<file path="config.mk">
export PLATFORM = ihp-sg13g2
export DESIGN_NAME = fetch_unit
export DESIGN_NICKNAME = d
export VERILOG_FILES = /design/src/rtl/fetch_unit_pkg.sv /design/src/rtl/fetch_unit_cond_eval.sv /design/src/rtl/fetch_unit.sv
export SDC_FILE = /design/constraint.sdc
export NUM_CORES = 1
export LEC_CHECK = 0
export BUFFER_PORTS_ARGS = -buffer_cell sg13g2_buf_2
export CORE_MARGIN = 24
export CORE_UTILIZATION = 50
export CTS_CLUSTER_DIAMETER = 60
export DETAILED_ROUTE_END_ITERATION = 12
export PLACE_DENSITY_LB_ADDON = 0.05
export SYNTH_ARGS = -nofsm -noshare
export SYNTH_HDL_FRONTEND = slang
export SYNTH_SLANG_ARGS = --single-unit
</file>
<file path="constraint.sdc">
create_clock -name clk -period 3.9 [get_ports clk]
set_input_delay 0.78 -clock clk [delete_from_list [all_inputs] [get_ports clk]]
set_output_delay 0.78 -clock clk [all_outputs]
set_load 0.005 [all_outputs]
</file>
<file path="src/rtl/fetch_unit_pkg.sv">
// Shared CPU definitions: condition codes, flag bit indices, fetch FSM states.
// Latency: n/a (constants and types only).
// Backpressure: n/a.
package cpu_defs;

    // Condition codes as they appear in instruction bits [11:8]
    localparam logic [3:0] COND_EQ = 4'h0;
    localparam logic [3:0] COND_NE = 4'h1;
    localparam logic [3:0] COND_CS = 4'h2;
    localparam logic [3:0] COND_CC = 4'h3;
    localparam logic [3:0] COND_HI = 4'h4;
    localparam logic [3:0] COND_LS = 4'h5;
    localparam logic [3:0] COND_GT = 4'h6;
    localparam logic [3:0] COND_LE = 4'h7;
    localparam logic [3:0] COND_FS = 4'h8;
    localparam logic [3:0] COND_FC = 4'h9;
    localparam logic [3:0] COND_LO = 4'hA;
    localparam logic [3:0] COND_HS = 4'hB;
    localparam logic [3:0] COND_LT = 4'hC;
    localparam logic [3:0] COND_GE = 4'hD;
    localparam logic [3:0] COND_UC = 4'hE;
    localparam logic [3:0] COND_NV = 4'hF;

    // Bit positions inside the 5-bit ALU flag register {N,Z,F,L,C}
    localparam int FLAG_C = 0;
    localparam int FLAG_L = 1;
    localparam int FLAG_F = 2;
    localparam int FLAG_Z = 3;
    localparam int FLAG_N = 4;

    typedef enum logic [1:0] {
        FS_IDLE  = 2'd0,
        FS_WAIT  = 2'd1,
        FS_VALID = 2'd2
    } fetch_state_t;

endpackage

</file>
<file path="src/rtl/fetch_unit_cond_eval.sv">
// Branch/jump condition evaluator: maps a 4-bit condition code and ALU flags to true/false.
// Latency: purely combinational.
// Backpressure: none.
// Ports: cond (4b code), flags ({N,Z,F,L,C}) -> cond_true.
module cond_eval
    import cpu_defs::*;
(
    input  logic [3:0] cond,
    input  logic [4:0] flags,
    output logic       cond_true
);

    logic n, z, f, l, c;

    assign n = flags[FLAG_N];
    assign z = flags[FLAG_Z];
    assign f = flags[FLAG_F];
    assign l = flags[FLAG_L];
    assign c = flags[FLAG_C];

    always_comb begin
        cond_true = 1'b0;
        case (cond)
            COND_EQ: cond_true = z;
            COND_NE: cond_true = !z;
            COND_CS: cond_true = c;
            COND_CC: cond_true = !c;
            COND_HI: cond_true = l;
            COND_LS: cond_true = !l;
            COND_GT: cond_true = n;
            COND_LE: cond_true = !n;
            COND_FS: cond_true = f;
            COND_FC: cond_true = !f;
            COND_LO: cond_true = !l && !z;
            COND_HS: cond_true = l || z;
            COND_LT: cond_true = !n && !z;
            COND_GE: cond_true = n || z;
            COND_UC: cond_true = 1'b1;
            default: cond_true = 1'b0;   // COND_NV: never
        endcase
    end

endmodule

</file>
<file path="src/rtl/fetch_unit.sv">
// PC, instruction fetch sequencer and instruction register feeding the control FSM.
// Latency: fetch_req in cycle T -> instr_valid in cycle T+1+MEM_LAT.
// Backpressure: busy=1 while a fetch is in flight; fetch_req and pc_en are ignored then.
// Ports: clk/reset; FSM commands (fetch_req, pc_en, br_en, jmp_en, cond, disp, jmp_target);
//        flags from ALU; addr_sel/data_addr for load/store; memory port A (mem_addr, mem_rdata);
//        status out (pc, link_addr, instr, instr_valid, busy, taken).
module fetch_unit
    import cpu_defs::*;
#(
    parameter logic [15:0] RESET_PC = 16'h0000,
    parameter int          MEM_LAT  = 1          // legal 1..4
) (
    input  logic        clk,
    input  logic        reset,
    input  logic        fetch_req,
    input  logic        pc_en,
    input  logic        br_en,
    input  logic        jmp_en,
    input  logic [3:0]  cond,
    input  logic [7:0]  disp,
    input  logic [15:0] jmp_target,
    input  logic [4:0]  flags,
    input  logic        addr_sel,
    input  logic [15:0] data_addr,
    input  logic [15:0] mem_rdata,
    output logic [15:0] mem_addr,
    output logic [15:0] pc,
    output logic [15:0] link_addr,
    output logic [15:0] instr,
    output logic        instr_valid,
    output logic        busy,
    output logic        taken
);

    localparam logic [1:0] LAT_INIT = 2'(MEM_LAT - 1);

    fetch_state_t state, state_nxt;
    logic [1:0]   cnt, cnt_nxt;
    logic         instr_ld;
    logic         accept;
    logic         cond_true;
    logic         pc_upd;
    logic [15:0]  pc_inc;
    logic [15:0]  pc_rel;

    cond_eval u_cond_eval (
        .cond      (cond),
        .flags     (flags),
        .cond_true (cond_true)
    );

    // ------------------------------------------------------------------
    // Fetch FSM
    // ------------------------------------------------------------------
    assign accept = fetch_req && (state != FS_WAIT);

    always_ff @(posedge clk or posedge reset) begin
        if (reset) begin
            state <= FS_IDLE;
            cnt   <= 2'd0;
            instr <= 16'h0000;
        end else begin
            state <= state_nxt;
            cnt   <= cnt_nxt;
            if (instr_ld) begin
                instr <= mem_rdata;
            end
        end
    end

    always_comb begin
        state_nxt = state;
        cnt_nxt   = cnt;
        instr_ld  = 1'b0;
        case (state)
            FS_IDLE, FS_VALID: begin
                if (fetch_req) begin
                    state_nxt = FS_WAIT;
                    cnt_nxt   = LAT_INIT;
                end
            end
            FS_WAIT: begin
                if (cnt != 2'd0) begin
                    cnt_nxt = cnt - 2'd1;
                end else begin
                    instr_ld  = 1'b1;
                    state_nxt = FS_VALID;
                end
            end
            default: state_nxt = FS_IDLE;
        endcase
    end

    assign busy        = (state == FS_WAIT);
    assign instr_valid = (state == FS_VALID);

    // The memory samples the address on the accepting edge, so the fetch
    // address must be pc even if the FSM still has addr_sel at data.
    assign mem_addr = (busy || accept || addr_sel) ? pc : data_addr;

    // ------------------------------------------------------------------
    // Program counter
    // ------------------------------------------------------------------
    assign pc_inc    = pc + 16'd1;
    assign pc_rel    = pc + {{8{disp[7]}}, disp};
    assign link_addr = pc_inc;

    // PC commands arriving while a fetch is outstanding are dropped so the
    // instruction being fetched always matches the pc reported alongside it.
    assign pc_upd = pc_en && (state != FS_WAIT);

    always_ff @(posedge clk or posedge reset) begin
        if (reset) begin
            pc    <= RESET_PC;
            taken <= 1'b0;
        end else if (pc_upd) begin
            if (jmp_en) begin
                pc    <= cond_true ? jmp_target : pc_inc;
                taken <= cond_true;
            end else if (br_en) begin
                pc    <= cond_true ? pc_rel : pc_inc;
                taken <= cond_true;
            end else begin
                pc    <= pc_inc;
                taken <= 1'b0;
            end
        end
    end

endmodule

</file>
==> results.json, run 1 <==
{
  "status": "complete, no violations",
  "synth-seq-cells": 37,
  "yosysTopAreaCellShare_pct": 31.8,
  "cap_violations": 0,
  "drive_above_1_share_pct": 29.6,
  "ioPinCount": 139,
  "rsz0062_at_grt": "no",
  "slew_headroom_pct": 85.1,
  "grt_pass1_wl_um": 23000,
  "tritoncts": "built",
  "p_clk_share_pct": 10.1,
  "clock_latency_ns": 0.23,
  "cellInternalPower_w": 0.00118,
  "cts.sinks": 37,
  "required_ns": 3.12,
  "dieArea_um2": 24000,
  "power_w": 0.00178,
  "syn_avg_cell_area_um2": 14.7,
  "antenna_cells": 0,
  "ys_seq_area_share_pct": 31.8,
  "p_per_area_nw_per_um2": 253,
  "fill_cells": 620,
  "cp-end-kind": "output pin",
  "dieHeight_um": 155,
  "finClkSkew_ns": 0.0107,
  "synth.distinct_cells": 34,
  "grt_pass1_vias": 3347,
  "worstMarginPinSlew_ns": 0.374,
  "std_cell_rows": 27,
  "place_ws_ns": 1.58,
  "dpl.hpwl_um": 12900,
  "area_delta_synth_final_pct": 23.4,
  "reg2reg_from": "pc[0]",
  "wirelength_um": 15300,
  "fmaxAchievable_mhz": 405,
  "nets": 608,
  "netlist_area_um2": 5710,
  "grt_overflow": 0,
  "p_sw_share_pct": 33.6,
  "power_frac_seq_pct": 41.7,
  "grt_usage_pct": 8.58,
  "cts_setup_buffers": 0,
  "synth_cells": 388,
  "antenna_found_initial": 0,
  "start_util_pct": 52.5,
  "placed_cells": 525,
  "vias_per_cell": 6.12,
  "fin_ws_ns": 1.43,
  "first_pass_iters": 4,
  "vias": 3285,
  "synth_warnings": 1,
  "slowest_stage": "nand4_1",
  "min_path_type": "reg2reg",
  "cts_buffers": 9,
  "p_comb_share_pct": 48.1,
  "switchingPower_w": 0.000598,
  "worstSetupPathType": "reg2out",
  "max_stage_delay_ns": 0.31,
  "p_leak_nw": 269,
  "r2r-end": "pc[15]",
  "clk_pin_slew_ns": 0.04,
  "startpoint_type": "flop",
  "finalCritPeriodShare_pct": 63.4,
  "first_iter_violations": 246,
  "drtAntennaViolNets": 0,
  "min_period_ns": 2.47,
  "critPathMaxFanout": 7,
  "timing.setup.tns_ns": 0,
  "fin_cells": 537,
  "synthTopCellsByArea": "dfrbpq_1 32%, mux2_1 16%, nand2_1 4.5%",
  "cts_buffer_depth": 2,
  "hold_depth": 2,
  "synth_nets": 460,
  "postCtsHoldBufs": 0,
  "drc_errors": 0,
  "post_cts_resize_count": 0,
  "gp_congestion": 0.567,
  "core_area_um2": 10900,
  "htreeDepth": 3,
  "hold_start": "taken",
  "grt_max_degree": 9,
  "hold-path-endpoint": "taken",
  "cts-root-buf": "buf_4",
  "synth_most_common_cell": "mux2_1",
  "drv_fanout": 0,
  "drv_slew": 0,
  "yosys.area.top_type": "dfrbpq_1",
  "cp_cell_sequence": "and4_1 > nand4_1 > buf_1 > nor2_1 > nand2_1 > xor2_1 > inv_1 > buf_2",
  "taps": 0,
  "worst_hold_slack_ns": 0.292,
  "numPortBuffers": 138,
  "setup_viol": 0,
  "rrSetupSlack_ns": 2.12,
  "netlist_top_cells_count": "49 x mux2_1, 37 x dfrbpq_1, 35 x nand2_1, 24 x buf_1, 20 x inv_1",
  "arrival_ns": 1.69,
  "die_w_um": 155,
  "reg2reg_depth": 8,
  "hold_violations": 0,
  "synthFlopType": "dfrbpq_1",
  "wl_per_cell_um": 28.6,
  "ir_drop_mv": 3.44
}
[layout by cell type (no fill, tap or decap), drive strengths merged]
cell / count
nor3: 12
a21oi: 19
xor2: 7
nand2: 35
nor2: 23
and4: 4
and2: 4
inv: 23
nand3b: 6
or3: 8
xnor2: 16
nor4: 3
nand2b: 15
o21ai: 18
mux2: 49
dfrbpq: 37
a22oi: 12
or2: 5
and3: 4
buf: 183
or4: 4
nand4: 11
a21o: 4
a221oi: 12
nor2b: 5
nand3: 17
mux4: 1
[per-layer routing]
metal | vias to the layer above | wire [um] | global-route usage, %
Metal1 | 1697 | - | -
Metal2 | 1508 | 7830 | 21.1
Metal3 | 80 | 7100 | 14.0
Metal4 | 0 | 414 | 0
Metal5 | - | 0 | 0
[registers in the layout, indices dropped and copies added (netlist names)]
signal,count
taken,1
instr,16
state,2
cnt,2
pc,16
[layout make-up]
type                       instances  area (um2)  share of cell area (%)
multi-input combinational        294        3460                    49.2
sequential                        37        1810                    25.7
timing repair buffer             174        1510                    21.5
clock buffer                       9         131                    1.85
inverter                          20         109                    1.55
clock inverter                     3        16.3                   0.232
[metrics by stage]
stage	util [%]	instance area, um2
final	64.8	7050
after global routing	64.8	7050
after CTS	64.8	7050
after detailed placement	63.4	6900
after global placement	63.4	6900
after floorplan	-	5710
[logic make-up (layout without fill, tap and decap cells)]
family          after synthesis  in the layout  share of synthesized area, %
flops                        37             37                          31.8
mux                          50             50                          16.2
compound gates               65             65                          12.6
buf+inv                      57            206                          7.57
xor+xnor                     23             23                          5.85
simple gates                156            156                          26.0
[worst max path at each step]
stage	startpoint	to	slack, ns	cells past startpoint
after floorplan	fetch_req	mem_addr[10]	1.69	4
after global placement	cond[2]	pc[8]	1.63	10
after detailed placement	cond[2]	pc[10]	1.58	10
after CTS	pc[0]	link_addr[14]	1.40	8
after global routing	pc[3]	link_addr[14]	1.26	8
final	pc[0]	link_addr[14]	1.43	8
[power by group through the flow]
stage | sequential, W | combinational (W) | clock, W
floorplan | 0.000715 | 0.000555 | 0
global placement | 0.000746 | 0.000848 | 0
detailed placement | 0.000750 | 0.000859 | 0
CTS | 0.000744 | 0.000863 | 0.000185
global route | 0.000758 | 0.000949 | 0.000201
finish | 0.000743 | 0.000856 | 0.000181
[worst max-delay path, delay by kind of cell (launching register included)]
family | cells | cell delay, ns
XOR/XNOR | 1 | 0.12
flip-flops | 1 | 0.26
AND/OR/NAND/NOR | 4 | 0.77
buffers and inverters | 3 | 0.30
No activity file was read; power rests on OpenSTA's default activity.
==> run 2, diff against run 1 <==
ABC_AREA = 1   (was not set)
clock period = 2.4 ns   (was 3.9 ns; I/O delays follow)
==> run 2 against run 1 <==
Die area shrank 6.8%. Cell area shrank 4.6%. Combinational power increased by 88%. Area after synthesis down 9.8%. Register-to-register slack got worse by 1.7 ns. Via count shrank 5.0%. Sequential cell count unchanged. Sequential share of layout area grew 1.3 points. Core utilization is 2.7 points higher. Clock-buffer cell count stayed put. Clock power grew 61%. Synthesized cell count decreased by 0.77%. Largest power group unchanged.
==> results.json, run 2 <==
{
  "htreeDepth": 3,
  "grt_overflow": 0,
  "postLayoutCellArea_um2": 6720,
  "startpoint_type": "flop",
  "setup_viol": 0,
  "syn_avg_cell_area_um2": 13.4,
  "reg.largest.list": "instr (16), pc (16)",
  "die_w_um": 150,
  "nets": 633,
  "synthFlopType": "dfrbpq_1",
  "grt_pass1_wl_um": 21100,
  "min_period_ns": 2.32,
  "ir_drop_mv": 4.69,
  "cts.sinks": 37,
  "wirelength_um": 14200,
  "r2r-end": "pc[14]",
  "grt_pass1_vias": 3156,
  "worstSetupPathType": "reg2out",
  "cts_buffers": 9,
  "mostFrequentLayoutCells": "141 x buf_2, 47 x inv_1, 44 x nor2_1",
  "taps": 0,
  "gp_congestion": 0.548,
  "p_per_area_nw_per_um2": 492,
  "cap_violations": 0,
  "wl_metal2_um": 7670,
  "p_leak_nw": 235,
  "first_pass_iters": 4,
  "yosys.area.top_type": "dfrbpq_1",
  "hold_violations": 0,
  "dpl_cell_area_um2": 6440,
  "ys_seq_area_share_pct": 35.2,
  "cp-end-kind": "output pin",
  "min_path_type": "reg2reg",
  "drtAntennaViolNets": 0,
  "clk_pin_slew_ns": 0.04,
  "fin_cells": 562,
  "synth_cells": 385,
  "antenna_found_initial": 0,
  "netlist_area_um2": 5150,
  "timing.setup.tns_ns": 0,
  "fin_ws_ns": 0.0758,
  "drive_above_1_share_pct": 30.2,
  "finClkSkew_ns": 0.00981,
  "numPortBuffers": 138,
  "rrSetupSlack_ns": 0.42,
  "drv_fanout": 0,
  "fmaxAchievable_mhz": 430,
  "synth_nets": 457,
  "grt_max_degree": 9,
  "dieArea_um2": 22400,
  "cts-root-buf": "buf_4",
  "slew_headroom_pct": 83.0,
  "ioPinCount": 139,
  "core_area_um2": 9950,
  "cts_buffer_depth": 2,
  "dieHeight_um": 150,
  "reg2reg_from": "pc[0]",
  "wl_per_cell_um": 25.2,
  "place_ws_ns": 0.218,
  "reg2reg_depth": 20,
  "critPathMaxFanout": 6,
  "wl_metal4_um": 250,
  "area_delta_synth_final_pct": 30.4,
  "hold_depth": 2,
  "drc_errors": 0,
  "arrival_ns": 1.84,
  "tritoncts": "built",
  "grt_usage_pct": 8.54,
  "synth_warnings": 1,
  "dpl.hpwl_um": 11800,
  "hold_start": "cnt[1]",
  "synth.distinct_cells": 28,
  "worstMarginPinSlew_ns": 0.425,
  "metal3WireLength_um": 6270,
  "final_common_cell": "buf_2",
  "required_ns": 1.92,
  "vias_per_cell": 5.56,
  "start_util_pct": 51.7,
  "std_cell_rows": 26,
  "clock_latency_ns": 0.23,
  "finalCritPeriodShare_pct": 96.8,
  "netlist_top_cells_count": "44 x inv_1, 44 x nor2_1, 38 x nand2_1, 37 x a21oi_1, 37 x dfrbpq_1",
  "synthTopCellsByArea": "dfrbpq_1 35%, xnor2_1 6.8%, mux2_1 6.7%",
  "synth-seq-cells": 37,
  "hold-path-endpoint": "cnt[1]",
  "antenna_cells": 0,
  "first_iter_violations": 170,
  "vias": 3122,
  "postCtsHoldBufs": 0,
  "yosysTopAreaCellShare_pct": 35.2,
  "placed_cells": 533,
  "drv_slew": 0,
  "rsz0062_at_grt": "yes",
  "status": "complete, no violations",
  "power_w": 0.00331
}
==> run 2: cell types whose count changed after synthesis, moves of 8 or more <==
cell / previous run / this run
nor2_1: 19 / 44
o21ai_1: 18 / 29
buf_1: 24 / 12
nand4_1: 11 / 3
or3_1: 8 / 0
inv_1: 20 / 44
a21oi_1: 14 / 37
mux2_1: 49 / 19
buf_2: 9 / 0
xnor2_1: 16 / 24
==> run 2: per-layer routing <==
layer,vias up,part of all wire [%],global-route usage (%)
Metal2,1419,54,21.4
Metal4,0,1.8,0.145
Metal5,-,0,0
Metal3,41,44,13.6
Metal1,1662,-,-
==> run 2: what timing repair did <==
item / in CTS / in global routing
gates resized for setup: 2 / 1
setup buffers: 1 / 16
pin swaps: 0 / 5
setup endpoints to repair: 2 / 4
==> run 2: cell families (layout without fill, tap and decap cells) <==
| kind of cell | after synthesis | count (layout) | synth area share [%] |
|---|---|---|---|
| XOR/XNOR | 32 | 32 | 9.02 |
| buffers and inverters | 64 | 241 | 8.21 |
| AO/OA/AOI/OAI | 91 | 91 | 17.8 |
| AND/OR/NAND/NOR | 142 | 142 | 23.1 |
| multiplexers | 19 | 19 | 6.69 |
| flip-flops | 37 | 37 | 35.2 |
==> run 2: how the worst max path moves through the flow <==
stage,depth (start not counted),start,end,slack (ns)
2_1_floorplan,20,disp[0],pc[14],0.52
3_3_place_gp,17,pc[0],link_addr[15],0.28
3_5_place_dp,16,pc[0],link_addr[14],0.22
4_1_cts,17,pc[2],link_addr[15],0.02
5_1_grt,17,pc[1],link_addr[15],-0.08
6_report,17,pc[0],link_addr[15],0.08
==> run 2: worst max-delay path: stages (launching register included) <==
cell and delay, ns:
dfrbpq_2 0.22, nand2_2 0.07, nor2_2 0.09, inv_2 0.04
nor2_2 0.07, inv_2 0.04, nor2_2 0.07, inv_2 0.04
nor3_2 0.12, nand2_2 0.08, nor2_2 0.10, nand2_2 0.07
nor3_2 0.15, nand2_2 0.08, nor2_2 0.10, nand2_2 0.06
xnor2_1 0.12, buf_2 0.12
==> run 2: where the power goes <==
| group | internal, W | switching [W] | total [W] |
|---|---|---|---|
| Combinational | 0.000804 | 0.000809 | 0.00161 |
| Clock | 0.000141 | 0.000149 | 0.000291 |
| Sequential | 0.00123 | 0.000174 | 0.00140 |
| Total | 0.00217 | 0.00113 | 0.00331 |
==> run 2: stage by stage <==
step | hold WS, ns | utilization (%)
3_3_place_gp | 0.267 | 64.7
5_1_grt | 0.302 | 67.5
3_5_place_dp | 0.268 | 64.7
2_1_floorplan | 0.255 | -
6_report | 0.286 | 67.5
4_1_cts | 0.280 | 66.3
==> run 2: layout make-up <==
class	count	area, um2
fill	549	3240
multi-input combinational	284	2920
sequential	37	1820
timing repair buffer	181	1570
inverter	48	269
clock buffer	9	131
clock inverter	3	16.3
==> run 3, diff against run 2 <==
SETUP_SLACK_MARGIN = 0.15   (was not set)
==> run 3 against run 2 <==
Non-clock buffer count up 39. Clock skew down 0.0011 ns. First-iteration DRC count up 22%. Worst hold slack better by 0.0019 ns. Sequential share of layout area down 1.2 points. Critical path type unchanged. Global-route usage up 0.34 points. Clock power about the same. Critical endpoint is now link_addr[3]. Clock-buffer cell count unchanged. Routed wire length up 4.9%. Cell area up 4.5%. Register-to-register slack worse by 0.28 ns. Worst setup slack better by 0.023 ns.
==> results.json, run 3 (synthesis results as in run 2) <==
{
  "grt_usage_pct": 8.88,
  "fmaxAchievable_mhz": 434,
  "min_period_ns": 2.30,
  "cts.sinks": 37,
  "mostFrequentLayoutCells": "149 x buf_2, 71 x buf_1, 46 x inv_1",
  "metal3WireLength_um": 6420,
  "ioPinCount": 139,
  "register_area_um2": 1820,
  "core_area_um2": 9950,
  "drc_errors": 0,
  "cts_buffer_depth": 2,
  "drtAntennaViolNets": 0,
  "gp_congestion": 0.548,
  "grt_pass1_wl_um": 22000,
  "start_util_pct": 51.7,
  "fill_cells": 523,
  "startpoint_type": "flop",
  "drive_above_1_share_pct": 30.0,
  "cts-root-buf": "buf_4",
  "nets": 672,
  "dpl.hpwl_um": 11800,
  "clock_latency_ns": 0.23,
  "grt_max_degree": 9,
  "dieArea_um2": 22400,
  "setup_viol": 0,
  "wl_metal4_um": 478,
  "arrival_ns": 1.82,
  "finalCritPeriodShare_pct": 95.9,
  "vias": 3358,
  "taps": 0,
  "reg.largest.list": "instr (16), pc (16)",
  "antenna_cells": 0,
  "ir_drop_mv": 4.70,
  "cts_buffers": 9,
  "critPathMaxFanout": 2,
  "die_w_um": 150,
  "slew_headroom_pct": 83.6,
  "rsz0062_at_grt": "yes",
  "cap_violations": 0,
  "first_iter_violations": 207,
  "finClkSkew_ns": 0.00870,
  "htreeDepth": 3,
  "std_cell_rows": 26,
  "power_w": 0.00343,
  "status": "complete, no violations",
  "clk_pin_slew_ns": 0.04,
  "drv_fanout": 0,
  "cp-end-kind": "output pin",
  "min_path_type": "reg2reg",
  "hold_violations": 0,
  "place_ws_ns": 0.218,
  "wirelength_um": 14900,
  "wl_metal2_um": 7990,
  "drv_slew": 0,
  "fin_ws_ns": 0.0985,
  "worstMarginPinSlew_ns": 0.410,
  "area_delta_synth_final_pct": 36.3,
  "wl_per_cell_um": 24.8,
  "dieHeight_um": 150,
  "p_leak_nw": 222,
  "grt_pass1_vias": 3291,
  "tritoncts": "built",
  "final_common_cell": "buf_2",
  "antenna_found_initial": 0,
  "multi_input_area_um2": 2920,
  "required_ns": 1.92,
  "vias_per_cell": 5.59,
  "grt_overflow": 0,
  "p_per_area_nw_per_um2": 489,
  "worstSetupPathType": "reg2out",
  "first_pass_iters": 4,
  "postCtsHoldBufs": 0,
  "numPortBuffers": 138
}
## run 3: changes by cell type in the layout (fill, tap and decap cells not counted)
cell,change
buf_1,+31
nor2_2,+1
inv_1,-1
inv_2,+1
buf_2,+8
nor2_1,-1
## run 3: critical path: stages, from the launching register on
cell	delay, ns
dfrbpq_2	0.20
nand2_2	0.06
nor2_2	0.06
buf_1	0.07
buf_1	0.07
buf_1	0.07
buf_1	0.07
buf_1	0.06
buf_1	0.07
buf_1	0.07
buf_1	0.06
buf_2	0.07
buf_2	0.07
buf_2	0.07
buf_2	0.06
buf_2	0.06
buf_1	0.06
buf_1	0.06
buf_1	0.07
xnor2_1	0.11
buf_2	0.11
## run 3: worst paths after layout
check / startpoint / endpoint / slack [ns] / cells after the start
min in group asynchronous: reset / instr[15] / 0.57 / 2
hold / removal: cnt[1] / cnt[1] / 0.29 / 2
max in group asynchronous: reset / instr[14] / 1.25 / 5
setup reg to reg: pc[0] / pc[9] / 0.14 / 27
setup / recovery: pc[0] / link_addr[3] / 0.1 / 20
hold reg to reg: cnt[1] / cnt[1] / 0.29 / 2
## run 3: metrics by stage
| step | cell area [um2] | setup TNS [ns] | utilization, % | std cells | hold WS, ns |
|---|---|---|---|---|---|
| final | 7020 | 0 | 70.5 | 601 | 0.287 |
| after detailed placement | 6440 | 0 | 64.7 | 533 | 0.268 |
| after global routing | 7020 | -0.207 | 70.5 | 601 | 0.302 |
| after floorplan | 5150 | 0 | - | 385 | 0.255 |
| after CTS | 6860 | 0 | 69.0 | 582 | 0.280 |
| after global placement | 6440 | 0 | 64.7 | 533 | 0.267 |
## run 3: timing repair
action,CTS,global route
endpoints found under the setup margin,4,8
gates cloned,0,0
resized for setup,3,10
endpoints found under the hold margin,0,0
pin swaps,5,9
setup buffers,37,19
## run 3: metal layers
metal | track usage [%] | up-vias | share of wire (%)
Metal5 | 0 | - | 0
Metal4 | 0.145 | 0 | 3.2
Metal3 | 13.8 | 83 | 43
Metal2 | 22.6 | 1536 | 54
Metal1 | - | 1739 | -
## run 3: cell type report
type | count | area share [%]
Inverter | 48 | 3.85
Clock inverter | 3 | 0.233
Clock buffer | 9 | 1.86
Sequential cell | 37 | 25.9
Timing Repair Buffer | 220 | 26.6
Multi-Input combinational cell | 284 | 41.6
## run 3: power breakdown
part           internal [W]  switching [W]
Clock              0.000141       0.000147
Sequential          0.00123       0.000164
Combinational      0.000883       0.000869
Total               0.00225        0.00118
